File: src/rtl/proc_csr_io_pkg.sv
// Shared defaults and the channel-select width helper for the CSR I/O unit.
package proc_csr_io_pkg;

   localparam int NUM_IN_DEF  = 3;
   localparam int NUM_OUT_DEF = 3;
   localparam int W_DEF       = 32;
   localparam int DEPTH_DEF   = 3;

   // Select width wide enough for the larger channel count, never zero.
   function automatic int sel_width(input int n_in, input int n_out);
      int n;
      n = (n_in > n_out) ? n_in : n_out;
      return (n > 1) ? $clog2(n) : 1;
   endfunction

endpackage

File: src/rtl/proc_csr_io_stage.sv
// One in-flight CSR write slot {val, sel, data}; en holds when low, clr drops the entry.
module proc_csr_io_stage #(
   parameter int SELW = 2,
   parameter int W    = 32
) (
   input  logic            clk,
   input  logic            rst,
   input  logic            en,
   input  logic            clr,
   input  logic            d_val,
   input  logic [SELW-1:0] d_sel,
   input  logic [W-1:0]    d_data,
   output logic            q_val,
   output logic [SELW-1:0] q_sel,
   output logic [W-1:0]    q_data
);

   logic            val_d, val_q;
   logic [SELW-1:0] sel_d, sel_q;
   logic [W-1:0]    data_d, data_q;

   always_comb begin
      val_d  = val_q;
      sel_d  = sel_q;
      data_d = data_q;
      if (en) begin
         val_d  = d_val;
         sel_d  = d_sel;
         data_d = d_data;
      end
      if (clr) val_d = 1'b0;
   end

   // NOTE: sequential state uses non-blocking assignments so every flop samples pre-edge values.
   always_ff @(posedge clk) begin
      if (!rst) val_q <= 1'b0;
      else      val_q <= val_d;
   end

   // NOTE: the payload is left unreset on purpose; val gates every use of it.
   always_ff @(posedge clk) begin
      sel_q  <= sel_d;
      data_q <= data_d;
   end

   assign q_val  = val_q;
   assign q_sel  = sel_q;
   assign q_data = data_q;

endmodule

File: src/rtl/proc_csr_io.sv
// CSR I/O unit: sampled reads, pipelined writes committing at writeback, hazard status.
module proc_csr_io
   import proc_csr_io_pkg::*;
#(
   parameter int NUM_IN  = NUM_IN_DEF,
   parameter int NUM_OUT = NUM_OUT_DEF,
   parameter int W       = W_DEF,
   parameter int DEPTH   = DEPTH_DEF,
   parameter int SELW    = sel_width(NUM_IN, NUM_OUT)
) (
   input  logic                 clk,
   input  logic                 rst,
   input  logic [NUM_IN*W-1:0]  in,
   output logic [NUM_OUT*W-1:0] out,
   output logic [NUM_OUT-1:0]   out_upd,
   input  logic                 rd_val,
   input  logic [SELW-1:0]      rd_sel,
   output logic [W-1:0]         rd_data,
   output logic                 rd_err,
   input  logic                 wr_val,
   input  logic [SELW-1:0]      wr_sel,
   input  logic [W-1:0]         wr_data,
   output logic                 wr_err,
   input  logic                 stall,
   input  logic [DEPTH-1:0]     kill,
   output logic [NUM_OUT-1:0]   pending,
   output logic                 busy
);

   localparam logic [SELW:0] NUM_IN_L  = NUM_IN[SELW:0];
   localparam logic [SELW:0] NUM_OUT_L = NUM_OUT[SELW:0];

   logic            st_val  [DEPTH];
   logic [SELW-1:0] st_sel  [DEPTH];
   logic [W-1:0]    st_data [DEPTH];
   logic            nx_val  [DEPTH];
   logic [SELW-1:0] nx_sel  [DEPTH];
   logic [W-1:0]    nx_data [DEPTH];
   logic            wr_ok;
   logic            commit;

   always_comb begin
      wr_ok      = wr_val && !stall && ({1'b0, wr_sel} < NUM_OUT_L);
      nx_val[0]  = wr_ok;
      nx_sel[0]  = wr_sel;
      nx_data[0] = wr_data;
      // An entry killed in stage i-1 must not propagate into stage i.
      for (int i = 1; i < DEPTH; i++) begin
         nx_val[i]  = st_val[i-1] && !kill[i-1];
         nx_sel[i]  = st_sel[i-1];
         nx_data[i] = st_data[i-1];
      end
   end

   for (genvar i = 0; i < DEPTH; i++) begin : g_stage
      proc_csr_io_stage #(
         .SELW(SELW),
         .W   (W)
      ) u_stage (
         .clk   (clk),
         .rst   (rst),
         .en    (!stall),
         .clr   (kill[i]),
         .d_val (nx_val[i]),
         .d_sel (nx_sel[i]),
         .d_data(nx_data[i]),
         .q_val (st_val[i]),
         .q_sel (st_sel[i]),
         .q_data(st_data[i])
      );
   end

   assign commit = !stall && st_val[DEPTH-1] && !kill[DEPTH-1];

   logic [NUM_OUT*W-1:0] out_d, out_q;
   logic [NUM_OUT-1:0]   out_upd_d, out_upd_q;
   logic [W-1:0]         rd_data_d, rd_data_q;
   logic                 rd_err_d, rd_err_q;
   logic                 wr_err_d, wr_err_q;

   always_comb begin
      out_d     = out_q;
      out_upd_d = '0;
      for (int c = 0; c < NUM_OUT; c++) begin
         if (commit && st_sel[DEPTH-1] == c[SELW-1:0]) begin
            out_d[c*W +: W] = st_data[DEPTH-1];
            out_upd_d[c]    = 1'b1;
         end
      end

      rd_data_d = '0;
      rd_err_d  = 1'b0;
      if (rd_val) begin
         if ({1'b0, rd_sel} < NUM_IN_L) begin
            for (int k = 0; k < NUM_IN; k++) begin
               if (rd_sel == k[SELW-1:0]) rd_data_d = in[k*W +: W];
            end
         end else begin
            rd_err_d = 1'b1;
         end
      end

      wr_err_d = wr_val && !stall && !({1'b0, wr_sel} < NUM_OUT_L);
   end

   always_ff @(posedge clk) begin
      if (!rst) begin
         out_q     <= '0;
         out_upd_q <= '0;
         rd_data_q <= '0;
         rd_err_q  <= 1'b0;
         wr_err_q  <= 1'b0;
      end else begin
         out_q     <= out_d;
         out_upd_q <= out_upd_d;
         rd_data_q <= rd_data_d;
         rd_err_q  <= rd_err_d;
         wr_err_q  <= wr_err_d;
      end
   end

   always_comb begin
      pending = '0;
      busy    = 1'b0;
      for (int i = 0; i < DEPTH; i++) begin
         busy = busy || st_val[i];
         for (int c = 0; c < NUM_OUT; c++) begin
            if (st_val[i] && st_sel[i] == c[SELW-1:0]) pending[c] = 1'b1;
         end
      end
   end

   assign out     = out_q;
   assign out_upd = out_upd_q;
   assign rd_data = rd_data_q;
   assign rd_err  = rd_err_q;
   assign wr_err  = wr_err_q;

endmodule

File: config.mk
export PLATFORM = asap7
export DESIGN_NAME = proc_csr_io
export DESIGN_NICKNAME = d
export VERILOG_FILES = /design/src/rtl/proc_csr_io_pkg.sv /design/src/rtl/proc_csr_io_stage.sv /design/src/rtl/proc_csr_io.sv
export SDC_FILE = /design/constraint.sdc
export NUM_CORES = 1
export LEC_CHECK = 0
export BUFFER_PORTS_ARGS = -buffer_cell BUFx4_ASAP7_75t_R
export CAP_MARGIN = 20
export CORE_ASPECT_RATIO = 2
export CORE_UTILIZATION = 58
export CORNER = BC
export DETAILED_ROUTE_END_ITERATION = 6
export GPL_TIMING_DRIVEN = 1
export PLACE_DENSITY_LB_ADDON = 0.15
export SYNTH_ARGS = -nofsm -noshare
export SYNTH_HDL_FRONTEND = slang
export SYNTH_SLANG_ARGS = --single-unit
File: constraint.sdc
# times in ps, capacitances in fF
create_clock -name clk -period 311 [get_ports clk]
set_input_delay 15.55 -clock clk [delete_from_list [all_inputs] [get_ports clk]]
set_output_delay 15.55 -clock clk [all_outputs]
set_load 1 [all_outputs]
# Word-level counts from Yosys, hierarchy flattened
# Index checks and enable logic that the tools add are counted.
# W data, S select, Z words.
[op_classes] n_eq_ne=8 muxes=16 order_cmp=2 reduce_logical=35 bitwise_logic=1
[op_table] cell="$mux W32" count=3
[op_table] cell="$logic_and A1 B1 Y1" count=19
[op_table] cell="$mux W1" count=13
[op_table] cell="$eq A2 B1 Y1 const B" count=4
[op_table] cell="$eq A2 B2 Y1 const B" count=4
[op_table] cell="$logic_not A2 Y1" count=4
[op_table] cell="$reduce_or A2 Y1" count=3
[op_table] cell="$logic_not A1 Y1" count=5
[op_table] cell="$lt A2 B2 Y1 const B" count=2
[op_table] cell="$reduce_and A3 Y1" count=1
[op_table] cell="$logic_or A1 B1 Y1" count=2
[op_table] cell="$reduce_and A2 Y1" count=1
[op_table] cell="$not A1 Y1" count=1
[word_totals] elab_cells=78 register_bits=238 inputBits=140 output_inout_bits=137

# Depth between registers and ports, before layout
# Gate-level depths: netlist of run 1.
[depth] word_depth=5 ltp_mapped=6

# Modules after synthesis
# A second synthesis of run 1 with hierarchy kept.
[unflattened] hier_cells=1121 area_unflattened_um2=141.295
[modules_own_cells] module="proc_csr_io" cells_per_inst=671 area_per_inst_um2=83.952 n_inst=1 seq_area_each_um2=38.783
[modules_own_cells] module="proc_csr_io_stage" cells_per_inst=150 area_per_inst_um2=19.114 n_inst=3 seq_area_each_um2=10.206

# Worst setup path before layout of run 1
# Ideal clock, no wire load.
[synth_path] path_kind="register to register" start="register g_stage[2].u_stage.sel_q[0]" end="register out_q[68], in the netlist out[68]" arrival_time_ps=154.7 path_slack_ps=141.1 path_stages_with_launch=7 n_path_buf=2 setup_time_ps=15.2 path_cell_list="DFFHQNx1 > INVx2 > OR5x1 > BUFx6f > BUFx6f > NAND2x1 > OA211x2"
[synth_between] elab_chain_len=2
[synth_lines] element="start, declared" line="proc_csr_io_stage.sv:19" rtl="logic [SELW-1:0] sel_d, sel_q;"
[synth_lines] element="start signal, assigned" line="proc_csr_io_stage.sv:42" rtl="sel_q <= sel_d;"
[synth_lines] element="$eq A2 B2 Y1" line="proc_csr_io.sv:85" rtl="if (commit && st_sel[DEPTH-1] == c[SELW-1:0]) begin"
[synth_lines] element="$logic_and A1 B1 Y1" line="proc_csr_io.sv:85"
[synth_lines] element="end signal, assigned" line="proc_csr_io.sv:114" rtl="out_q <= out_d;"
[synth_lines] element="end, declared" line="proc_csr_io.sv:75" rtl="logic [NUM_OUT*W-1:0] out_d, out_q;"
# Every way passes these cells.
# A chain may end at the register's enable or synchronous reset.

# Worst setup path in the final report of run 1
[layout_path] start="register g_stage[2].u_stage.sel_q[1]" end="register out_q[41], in the netlist out[41]"
[layout_between] elab_chain_len=2
[layout_lines] element="$eq A2 B1 Y1" line="proc_csr_io.sv:85"
[layout_lines] element="$logic_and A1 B1 Y1" line="proc_csr_io.sv:85"
# Every way passes these cells.

==> flow_summary.json, run 1 <==
{
  "outcome": "finished clean",
  "slew_headroom_pct": 50.5,
  "synth_area_um2": 139,
  "rows": 80,
  "grt_use_m3_pct": 23.5,
  "synth_top_area_share_pct": 50.1,
  "cpPeakStageDelay_ps": 46,
  "whs_path_depth": 5,
  "wire_per_inst_um": 1.68,
  "ioPinCount": 277,
  "critical_path_buf_inv_count": 2,
  "final-setup-viol-count": 0,
  "holdPathEnd": "g_stage[0].u_stage.q_data[18]$_DFFE_PN_",
  "p_leak_nw": 121,
  "grt_pass1_vias": 9897,
  "drive_above_1_share_pct": 54.2,
  "dpl.hpwl_um": 1890,
  "synth-xor-area-share_pct": 0,
  "cts_tree": "built",
  "critPathLaunchType": "flop",
  "fin_crit_sh_pct": 66.2,
  "hold_violations": 0,
  "cts.clk_slew.worst_paths_ps": 18,
  "ys_top_cells_by_count": "DFFHQNx1 (238), INVx1 (212), NAND2x1 (135)",
  "synth_compound_area_share_pct": 22.9,
  "place_congestion": 0.547,
  "synth_area_per_cell_um2": 0.129,
  "finalMaxSlewViolations": 0,
  "area_delta_synth_final_pct": 35.3,
  "max_clock_freq_ghz": 4.86,
  "gr-usage-m2_pct": 22.9,
  "max_cap_viol_count": 0,
  "peakVddDrop_mv": 11.2,
  "cts_htree_levels": 1,
  "clock-sinks": 238,
  "r2r_setup_slack_ps": 105,
  "initialDrtViolationCount": 157,
  "cp.required_ps": 363,
  "fin_skew_ps": 5.72,
  "synth-seq-cells": 238,
  "n_antenna_cell": 0,
  "fin_nets": 1667,
  "critPathKind": "reg -> reg",
  "ys_warn_count": 1,
  "final_cell_area_um2": 187,
  "cp_top_family": "simple AND/OR/NAND/NOR gates",
  "post-synth-top-count-cell": "DFFHQNx1",
  "power_per_cell_area_nw_per_um2": 12700,
  "min_path_type": "in -> reg",
  "synth.distinct_cells": 20,
  "use_m4_pct": 5.39,
  "synth_nets": 1216,
  "grt.overflow.total": 0,
  "die-area_um2": 308,
  "die_w_um": 12.9,
  "drt_wl_total_um": 2840,
  "yosys.area_share.simple_pct": 16.1,
  "period_minus_slack_ps": 206,
  "rr_endpoint": "out[41]$_SDFFE_PN0P_",
  "tightest_slew_ps": 158,
  "reg2reg_from": "g_stage[2].u_stage.q_sel[1]$_DFFE_PN_",
  "cp_data_arrival_time_ps": 258,
  "cts_inserted_buffers": 12,
  "grt_use_total_pct": 11.2,
  "ys_seq_area_share_pct": 50.1,
  "ff2ff_path_depth": 5,
  "yosysTopAreaCell": "DFFHQNx1",
  "worstSetupEndpointType": "flop",
  "synthAdderAreaFrac_pct": 0,
  "cp_cell_sequence": "INVx1 -> OR5x2 -> BUFx6f -> NAND2x1 -> OA211x2",
  "cts_root_buf": "BUFx8",
  "cp_slowest_cell": "DFFHQNx1",
  "ys_top_cells_by_area": "DFFHQNx1 (50%), OA21x2 (9.7%), NAND2x1 (8.5%)",
  "grt_max_degree": 86,
  "dpl_cell_area_um2": 167,
  "drc": 0,
  "clk_latency_ps": 61,
  "grt_pass1_wl_um": 4650,
  "holdWs_ps": 7.00,
  "rsz0062_at_grt": "no",
  "synth_comb_area_leader": "compound AO/OA/AOI/OAI gates",
  "cts_buffer_depth": 3,
  "fp.dieH_um": 23.9,
  "top_usage_layer": "M3",
  "finalSetupTns_ps": 0,
  "cp_max_fo": 65,
  "synth_ff_type": "DFFHQNx1",
  "synthCells": 1076,
  "core_area_um2": 234,
  "postRouteAntennaNets": 0,
  "dr.pass1.iters": 4,
  "min_from": "wr_data[18]",
  "start_util_pct": 59.1,
  "synthArstFlopShare_pct": 0,
  "via_per_inst": 6.04,
  "io_buffers": 276,
  "vias": 10200
}
-- state kept, by name (all words and copies together), names as in the netlist --
| name | count |
|---|---|
| g_stage.u_stage.q_data | 96 |
| out | 96 |
| rd_data | 32 |
| g_stage.u_stage.q_sel | 6 |
| g_stage.u_stage.q_val | 3 |
| out_upd | 3 |
| rd_err | 1 |
| wr_err | 1 |
-- cells by family after synthesis --
| logic type | after synthesis |
|---|---|
| simple gates | 253 |
| compound gates | 301 |
| buf+inv | 284 |
| flops | 238 |
-- layer usage --
metal	vias up	wire length (um)
M1	4280	-
M2	5283	1010
M3	557	1380
M4	106	350
M5	2	93
M6	0	0
M7	-	0
-- worst register-to-register path, delay by kind of cell, from the launching register on --
kind	cells	stage delay, ps
simple gates	2	89
flops	1	46
buf+inv	2	41
compound gates	1	22
-- through the flow --
step	cells	utilization, %	power (mW)	worst slack (ps)
after global placement	1452	71.2	1.59	121
after CTS	1692	80.0	2.39	104
final	1692	80.0	2.38	105
after detailed placement	1452	71.2	1.59	116
after global routing	1692	80.0	2.43	97.7
after floorplan	1076	-	1.51	141
-- repair_timing --
item,in CTS,in global routing
hold buffers,221,0
hold endpoints to repair,73,0
gates resized for setup,0,0
setup buffers,0,0
-- placed cells by master (no fill, tap or decap) --
| cell type | netlist | layout |
|---|---|---|
| BUFx4 | 0 | 276 |
| DFFHQNx1 | 238 | 238 |
| BUFx2 | 51 | 224 |
| INVx1 | 212 | 211 |
| NAND2x1 | 135 | 135 |
| OA21x2 | 132 | 132 |
| AND2x2 | 100 | 100 |
| AO21x1 | 67 | 67 |
| OA211x2 | 65 | 65 |
| AO22x1 | 32 | 32 |
| BUFx16f | 0 | 10 |
| BUFx3 | 13 | 6 |
| AND3x1 | 5 | 5 |
| OR3x1 | 5 | 5 |
| BUFx6f | 6 | 4 |
| OA33x2 | 3 | 3 |
| INVx2 | 2 | 3 |
| NOR2x1 | 3 | 3 |
| BUFx8 | 0 | 3 |
| OR5x2 | 0 | 2 |
| OAI21x1 | 2 | 2 |
| BUFx4f | 0 | 2 |
| OR5x1 | 3 | 1 |
| AND4x1 | 1 | 1 |
| AND5x1 | 1 | 1 |
| CKINVDCx10 | 0 | 1 |
-- final cells by class --
class	count	area [um^2]
clock buffers	18	4.18
inverters	214	9.40
fillers	1068	47.0
well taps	160	4.67
clock inverters	1	0.350
multi-input cells	554	54.1
flip-flops and latches	238	69.4
repair buffers	507	45.4
-- power by group --
part,internal (mW),switching [mW]
logic,0.231,0.144
registers,1.23,0.0303
clock network,0.371,0.381
total,1.83,0.555
-- worst max path at each step --
| stage | depth (start not counted) | slack, ps | start | end |
|---|---|---|---|---|
| floorplan | 6 | 141 | g_stage[2].u_stage.q_sel[0]$_DFFE_PN_ | out[68]$_SDFFE_PN0P_ |
| global placement | 5 | 121 | g_stage[2].u_stage.q_sel[0]$_DFFE_PN_ | out[69]$_SDFFE_PN0P_ |
| detailed placement | 5 | 116 | g_stage[2].u_stage.q_sel[0]$_DFFE_PN_ | out[67]$_SDFFE_PN0P_ |
| CTS | 5 | 104 | g_stage[2].u_stage.q_sel[1]$_DFFE_PN_ | pending[1] |
| global route | 5 | 98 | g_stage[2].u_stage.q_sel[1]$_DFFE_PN_ | pending[1] |
| finish | 5 | 105 | g_stage[2].u_stage.q_sel[1]$_DFFE_PN_ | out[41]$_SDFFE_PN0P_ |
(Power assumes the default switching activity.)
==> run 2: changes to the inputs <==
Settings changed: CORE_UTILIZATION 58 to 49.
Clock period 311 ps to 176 ps, I/O delays scaled along.
==> run 2 against run 1 <==
  * Critical path type unchanged
  * Sequential share of layout area shrank 1.8 points
  * The run now ends with setup timing unresolved
  * Final cell count grew 5.6%
  * Core utilization shrank 9.1 points
  * Sequential power grew 76%
  * Flip-flop and latch count is the same
==> flow_summary.json, run 2 (same netlist as run 1, synthesis figures left out) <==
{
  "cp_slowest_cell": "OR5x2",
  "grt_pass1_wl_um": 4760,
  "min_path_type": "in -> reg",
  "hold_violations": 0,
  "area_delta_synth_final_pct": 42.0,
  "max_clock_freq_ghz": 5.21,
  "final_common_cell": "BUFx4",
  "ioPinCount": 277,
  "final_cell_area_um2": 197,
  "n_antenna_cell": 0,
  "dr.pass1.iters": 3,
  "rr_endpoint": "out[90]$_SDFFE_PN0P_",
  "cts_buffer_depth": 3,
  "p_leak_nw": 132,
  "endpoint": "out[90]$_SDFFE_PN0P_",
  "via_per_inst": 5.84,
  "cts_root_buf": "BUFx8",
  "wire_per_inst_um": 1.71,
  "cp.required_ps": 228,
  "rsz0062_at_grt": "yes",
  "min_from": "in[23]",
  "grt_pass1_vias": 9992,
  "cp_cell_sequence": "BUFx3 -> OR5x2 -> BUFx12f -> NAND2x1 -> OA211x2",
  "start_util_pct": 49.9,
  "place_congestion": 0.569,
  "post-place-cells": 1478,
  "final_cell_mix": "BUFx4 (274), BUFx2 (270), DFFHQNx1 (238)",
  "vias": 10400,
  "die_w_um": 13.9,
  "grt_max_degree": 65,
  "combPwrFrac_pct": 16.2,
  "fin_crit_sh_pct": 109,
  "stdcell_count": 1787,
  "worstSetupStartpoint": "g_stage[2].u_stage.q_sel[1]$_DFFE_PN_",
  "outcome": "finished with violations",
  "drive_above_1_share_pct": 57.5,
  "p_sw_share_pct": 23.0,
  "p_int_mw": 3.32,
  "p_switching_mw": 0.993,
  "grt_use_total_pct": 9.88,
  "cts_inserted_buffers": 12,
  "dpl_cell_area_um2": 169,
  "dpl.hpwl_um": 2010,
  "grt.overflow.total": 0,
  "slew_headroom_pct": 74.7,
  "power_per_cell_area_nw_per_um2": 21900,
  "rows": 87,
  "clockPowerShare_pct": 32.3,
  "die-area_um2": 358,
  "max_cap_viol_count": 0,
  "fin_nets": 1748,
  "initialDrtViolationCount": 138,
  "clk_latency_ps": 60,
  "setup_slack_ps": -15.8,
  "power_frac_seq_pct": 51.5,
  "drt_wl_total_um": 3060,
  "violations": "setup timing",
  "critPathLaunchType": "flop",
  "core_area_um2": 278,
  "final-setup-viol-count": 100,
  "ff2ff_path_depth": 5,
  "io_buffers": 276,
  "tightest_slew_ps": 80.9,
  "clock-sinks": 238,
  "cts_htree_levels": 1,
  "fp.dieH_um": 25.8,
  "period_minus_slack_ps": 192,
  "cp_max_fo": 17,
  "cpPeakStageDelay_ps": 54,
  "critPathKind": "reg -> reg",
  "postRouteAntennaNets": 0,
  "peakVddDrop_mv": 9.11,
  "r2r_setup_slack_ps": -16,
  "reg2reg_from": "g_stage[2].u_stage.q_sel[1]$_DFFE_PN_",
  "finalMaxSlewViolations": 0,
  "fin_skew_ps": 4.87,
  "cts_tree": "built",
  "holdWs_ps": 1.32,
  "cts.clk_slew.worst_paths_ps": 18,
  "cp_data_arrival_time_ps": 244,
  "drc": 0,
  "worstSetupEndpointType": "flop"
}
## run 2: critical path, delay by kind of cell, from the launching register on
family / cells / cell delay (ps)
and+or+nand+nor: 2 / 66
AOI/OAI and AO/OA: 1 / 20
buffers and inverters: 2 / 41
DFF: 1 / 45
## run 2: final cells by class
type | count | area, um^2
flip-flops and latches | 238 | 69.4
multi-input cells | 554 | 54.8
clock buffers | 18 | 4.55
repair buffers | 588 | 53.4
fillers | 1396 | 81.0
inverters | 214 | 9.51
well taps | 174 | 5.07
clock inverters | 1 | 0.0729
## run 2: worst min path at each step
| stage | endpoint | depth (start not counted) |
|---|---|---|
| 3_5_place_dp | rd_err$_SDFF_PN0_ | 2 |
| 4_1_cts | g_stage[0].u_stage.q_data[13]$_DFFE_PN_ | 5 |
| 6_report | rd_data[23]$_SDFF_PN0_ | 5 |
| 5_1_grt | rd_data[9]$_SDFF_PN0_ | 5 |
| 2_1_floorplan | rd_err$_SDFF_PN0_ | 1 |
| 3_3_place_gp | rd_err$_SDFF_PN0_ | 2 |
## run 2: per-stage QoR
step / total power [mW] / utilization, % / worst slack (ps) / setup TNS (ps)
2_1_floorplan: 2.66 / - / 6.15 / 0
3_3_place_gp: 2.82 / 60.7 / 2.12 / 0
3_5_place_dp: 2.82 / 60.7 / -0.980 / -3.82
4_1_cts: 4.31 / 69.6 / -17.8 / -158
5_1_grt: 4.40 / 70.8 / -17.3 / -1021
6_report: 4.31 / 70.8 / -15.8 / -702
## run 2: routing by layer
metal	vias to the layer above	wire length, um	global-route usage (%)	share of wire, %
M7	-	0	0	0
M4	81	388	5.50	13
M1	4442	-	-	-
M5	0	81	2.48	2.6
M3	556	1500	20.1	49
M6	0	0	0	0
M2	5360	1090	20.3	36
## run 2: repair_timing
item,in CTS,in global routing
setup endpoints to repair,4,82
pin swaps,6,5
endpoints found under the hold margin,88,2
gates resized for setup,9,46
setup buffers,3,8
gates cloned,0,11
hold buffers,266,2
## run 2: power groups by stage
stage / clock [mW] / sequential (mW) / combinational [mW]
after floorplan: 0 / 2.28 / 0.377
after global placement: 0 / 2.29 / 0.529
after detailed placement: 0 / 2.29 / 0.534
after CTS: 1.40 / 2.22 / 0.682
after global routing: 1.45 / 2.22 / 0.731
final: 1.39 / 2.22 / 0.699
==> run 3: changes to the inputs <==
Settings changed: CORE_UTILIZATION 49 to 58, HOLD_SLACK_MARGIN from default to 2.0.
Clock period 176 ps to 239 ps, I/O delays scaled along.
==> run 3 against run 2 <==
  * Clock skew increased by 0.81 ps
  * The run now ends clean
  * First-iteration DRC count increased by 60%
  * Combinational power decreased by 29%
  * Register-to-register slack improved by 53 ps
  * Die area decreased by 14%
  * Hold slack improved by 1.6 ps
  * Highest routed layer unchanged
  * Critical endpoint is now pending[1]
  * Via count decreased by 1.9%
==> flow_summary.json, run 3 (same netlist as run 1, synthesis figures left out) <==
{
  "die_w_um": 12.9,
  "cts_root_buf": "BUFx8",
  "slew_headroom_pct": 54.8,
  "cts_buffer_depth": 3,
  "fp.dieH_um": 23.9,
  "post-place-cells": 1454,
  "holdWs_ps": 2.89,
  "dr.pass1.iters": 6,
  "grt.overflow.total": 0,
  "combPwrFrac_pct": 15.6,
  "dpl.hpwl_um": 1920,
  "rsz0062_at_grt": "no",
  "n_fill_cell": 1060,
  "peakVddDrop_mv": 14.8,
  "place_congestion": 0.542,
  "grt_pass1_vias": 10100,
  "cts.clk_slew.worst_paths_ps": 22,
  "finalMaxSlewViolations": 0,
  "area_delta_synth_final_pct": 36.8,
  "clk_latency_ps": 60,
  "drt_wl_total_um": 2870,
  "fin_nets": 1688,
  "grt_use_total_pct": 11.3,
  "core_area_um2": 234,
  "cp_max_fo": 4,
  "final_cell_mix": "BUFx4 (276), BUFx2 (242), DFFHQNx1 (238)",
  "clock-sinks": 238,
  "period_minus_slack_ps": 203,
  "total_power_mw": 3.18,
  "ioPinCount": 277,
  "min_path_type": "in -> reg",
  "p_int_mw": 2.45,
  "cp_data_arrival_time_ps": 191,
  "postRouteAntennaNets": 0,
  "worstSetupEndpointType": "primary output",
  "critPathLaunchType": "flop",
  "p_sw_share_pct": 23.0,
  "max_cap_viol_count": 0,
  "hold_violations": 0,
  "io_buffers": 276,
  "power_frac_seq_pct": 51.3,
  "fin_skew_ps": 5.69,
  "drive_above_1_share_pct": 54.9,
  "max_clock_freq_ghz": 4.93,
  "finalSetupTns_ps": 0,
  "p_switching_mw": 0.733,
  "n_antenna_cell": 0,
  "cts_htree_levels": 1,
  "grt_max_degree": 81,
  "vias": 10200,
  "clockPowerShare_pct": 33.1,
  "start_util_pct": 59.1,
  "final_common_cell": "BUFx4",
  "critPathKind": "reg -> out",
  "cts_inserted_buffers": 12,
  "wire_per_inst_um": 1.68,
  "fin_crit_sh_pct": 84.8,
  "outcome": "finished clean",
  "cp.required_ps": 227,
  "min_from": "wr_data[18]",
  "rows": 80,
  "final-setup-viol-count": 0,
  "die-area_um2": 308,
  "stdcell_count": 1714,
  "via_per_inst": 5.98,
  "power_per_cell_area_nw_per_um2": 16800,
  "reg2reg_from": "g_stage[2].u_stage.q_sel[1]$_DFFE_PN_",
  "cts_tree": "built",
  "worstSetupStartpoint": "g_stage[2].u_stage.q_sel[1]$_DFFE_PN_",
  "grt_pass1_wl_um": 4710,
  "tightest_slew_ps": 145,
  "p_leak_nw": 122,
  "fin_util_pct": 80.9,
  "initialDrtViolationCount": 221,
  "drc": 0
}
==> run 3: cell types whose count changed in the layout (fill, tap and decap cells not counted), sizes merged <==
cell | previous run | this run
CKINVDC | 0 | 1
BUF | 606 | 546
==> run 3: stage by stage <==
step / area [um^2] / setup WS (ps)
2_1_floorplan: 139 / 69.1
3_3_place_gp: 167 / 45.8
3_5_place_dp: 167 / 40.0
4_1_cts: 189 / 34.4
5_1_grt: 190 / 29.3
6_report: 190 / 36.2
==> run 3: worst paths after layout <==
| check | endpoint | depth (start not counted) | slack, ps |
|---|---|---|---|
| worst max-delay path | pending[1] | 5 | 36 |
| worst min-delay path | g_stage[0].u_stage.q_data[18]$_DFFE_PN_ | 5 | 3 |
| worst max register to register | out[59]$_SDFFE_PN0P_ | 5 | 37 |
| worst min register to register | g_stage[2].u_stage.q_data[14]$_DFFE_PN_ | 2 | 38 |
==> run 3: per-layer routing <==
| metal | wire length, um | track usage [%] | part of all wire [%] | vias up |
|---|---|---|---|---|
| M2 | 976 | 22.7 | 34 | 5260 |
| M1 | - | - | - | 4323 |
| M4 | 343 | 5.28 | 12 | 107 |
| M5 | 106 | 2.93 | 3.7 | 0 |
| M6 | 0 | 0 | 0 | 0 |
| M3 | 1450 | 24.4 | 50 | 554 |
| M7 | 0 | 0 | 0 | - |
==> run 3: critical path, stage by stage, from the launching register on <==
cell      delay (ps)
DFFHQNx1          47
INVx1             16
OA33x2            31
AND2x2            15
INVx1              6
BUFx4             17
==> run 3: power groups by stage <==
stage	clock network, mW	registers, mW	logic [mW]
4_1_cts	1.06	1.64	0.485
2_1_floorplan	0	1.68	0.277
3_5_place_dp	0	1.69	0.388
3_3_place_gp	0	1.68	0.384
5_1_grt	1.10	1.63	0.519
6_report	1.05	1.63	0.496
==> run 3: area by class of cell <==
cell class	count	area [um^2]	share of cell area (%)
sequential	238	69.4	36.6
clock buffer	18	4.67	2.46
inverter	214	9.40	4.96
timing repair buffer	528	47.0	24.8
multi-input combinational	554	54.1	28.5
tap	160	4.67	2.46
clock inverter	2	0.394	0.208
==> run 3: timing repair <==
item	in CTS	in global routing
endpoints found under the hold margin	72	8
setup buffers	0	0
hold buffers	232	8
gates resized for setup	0	0
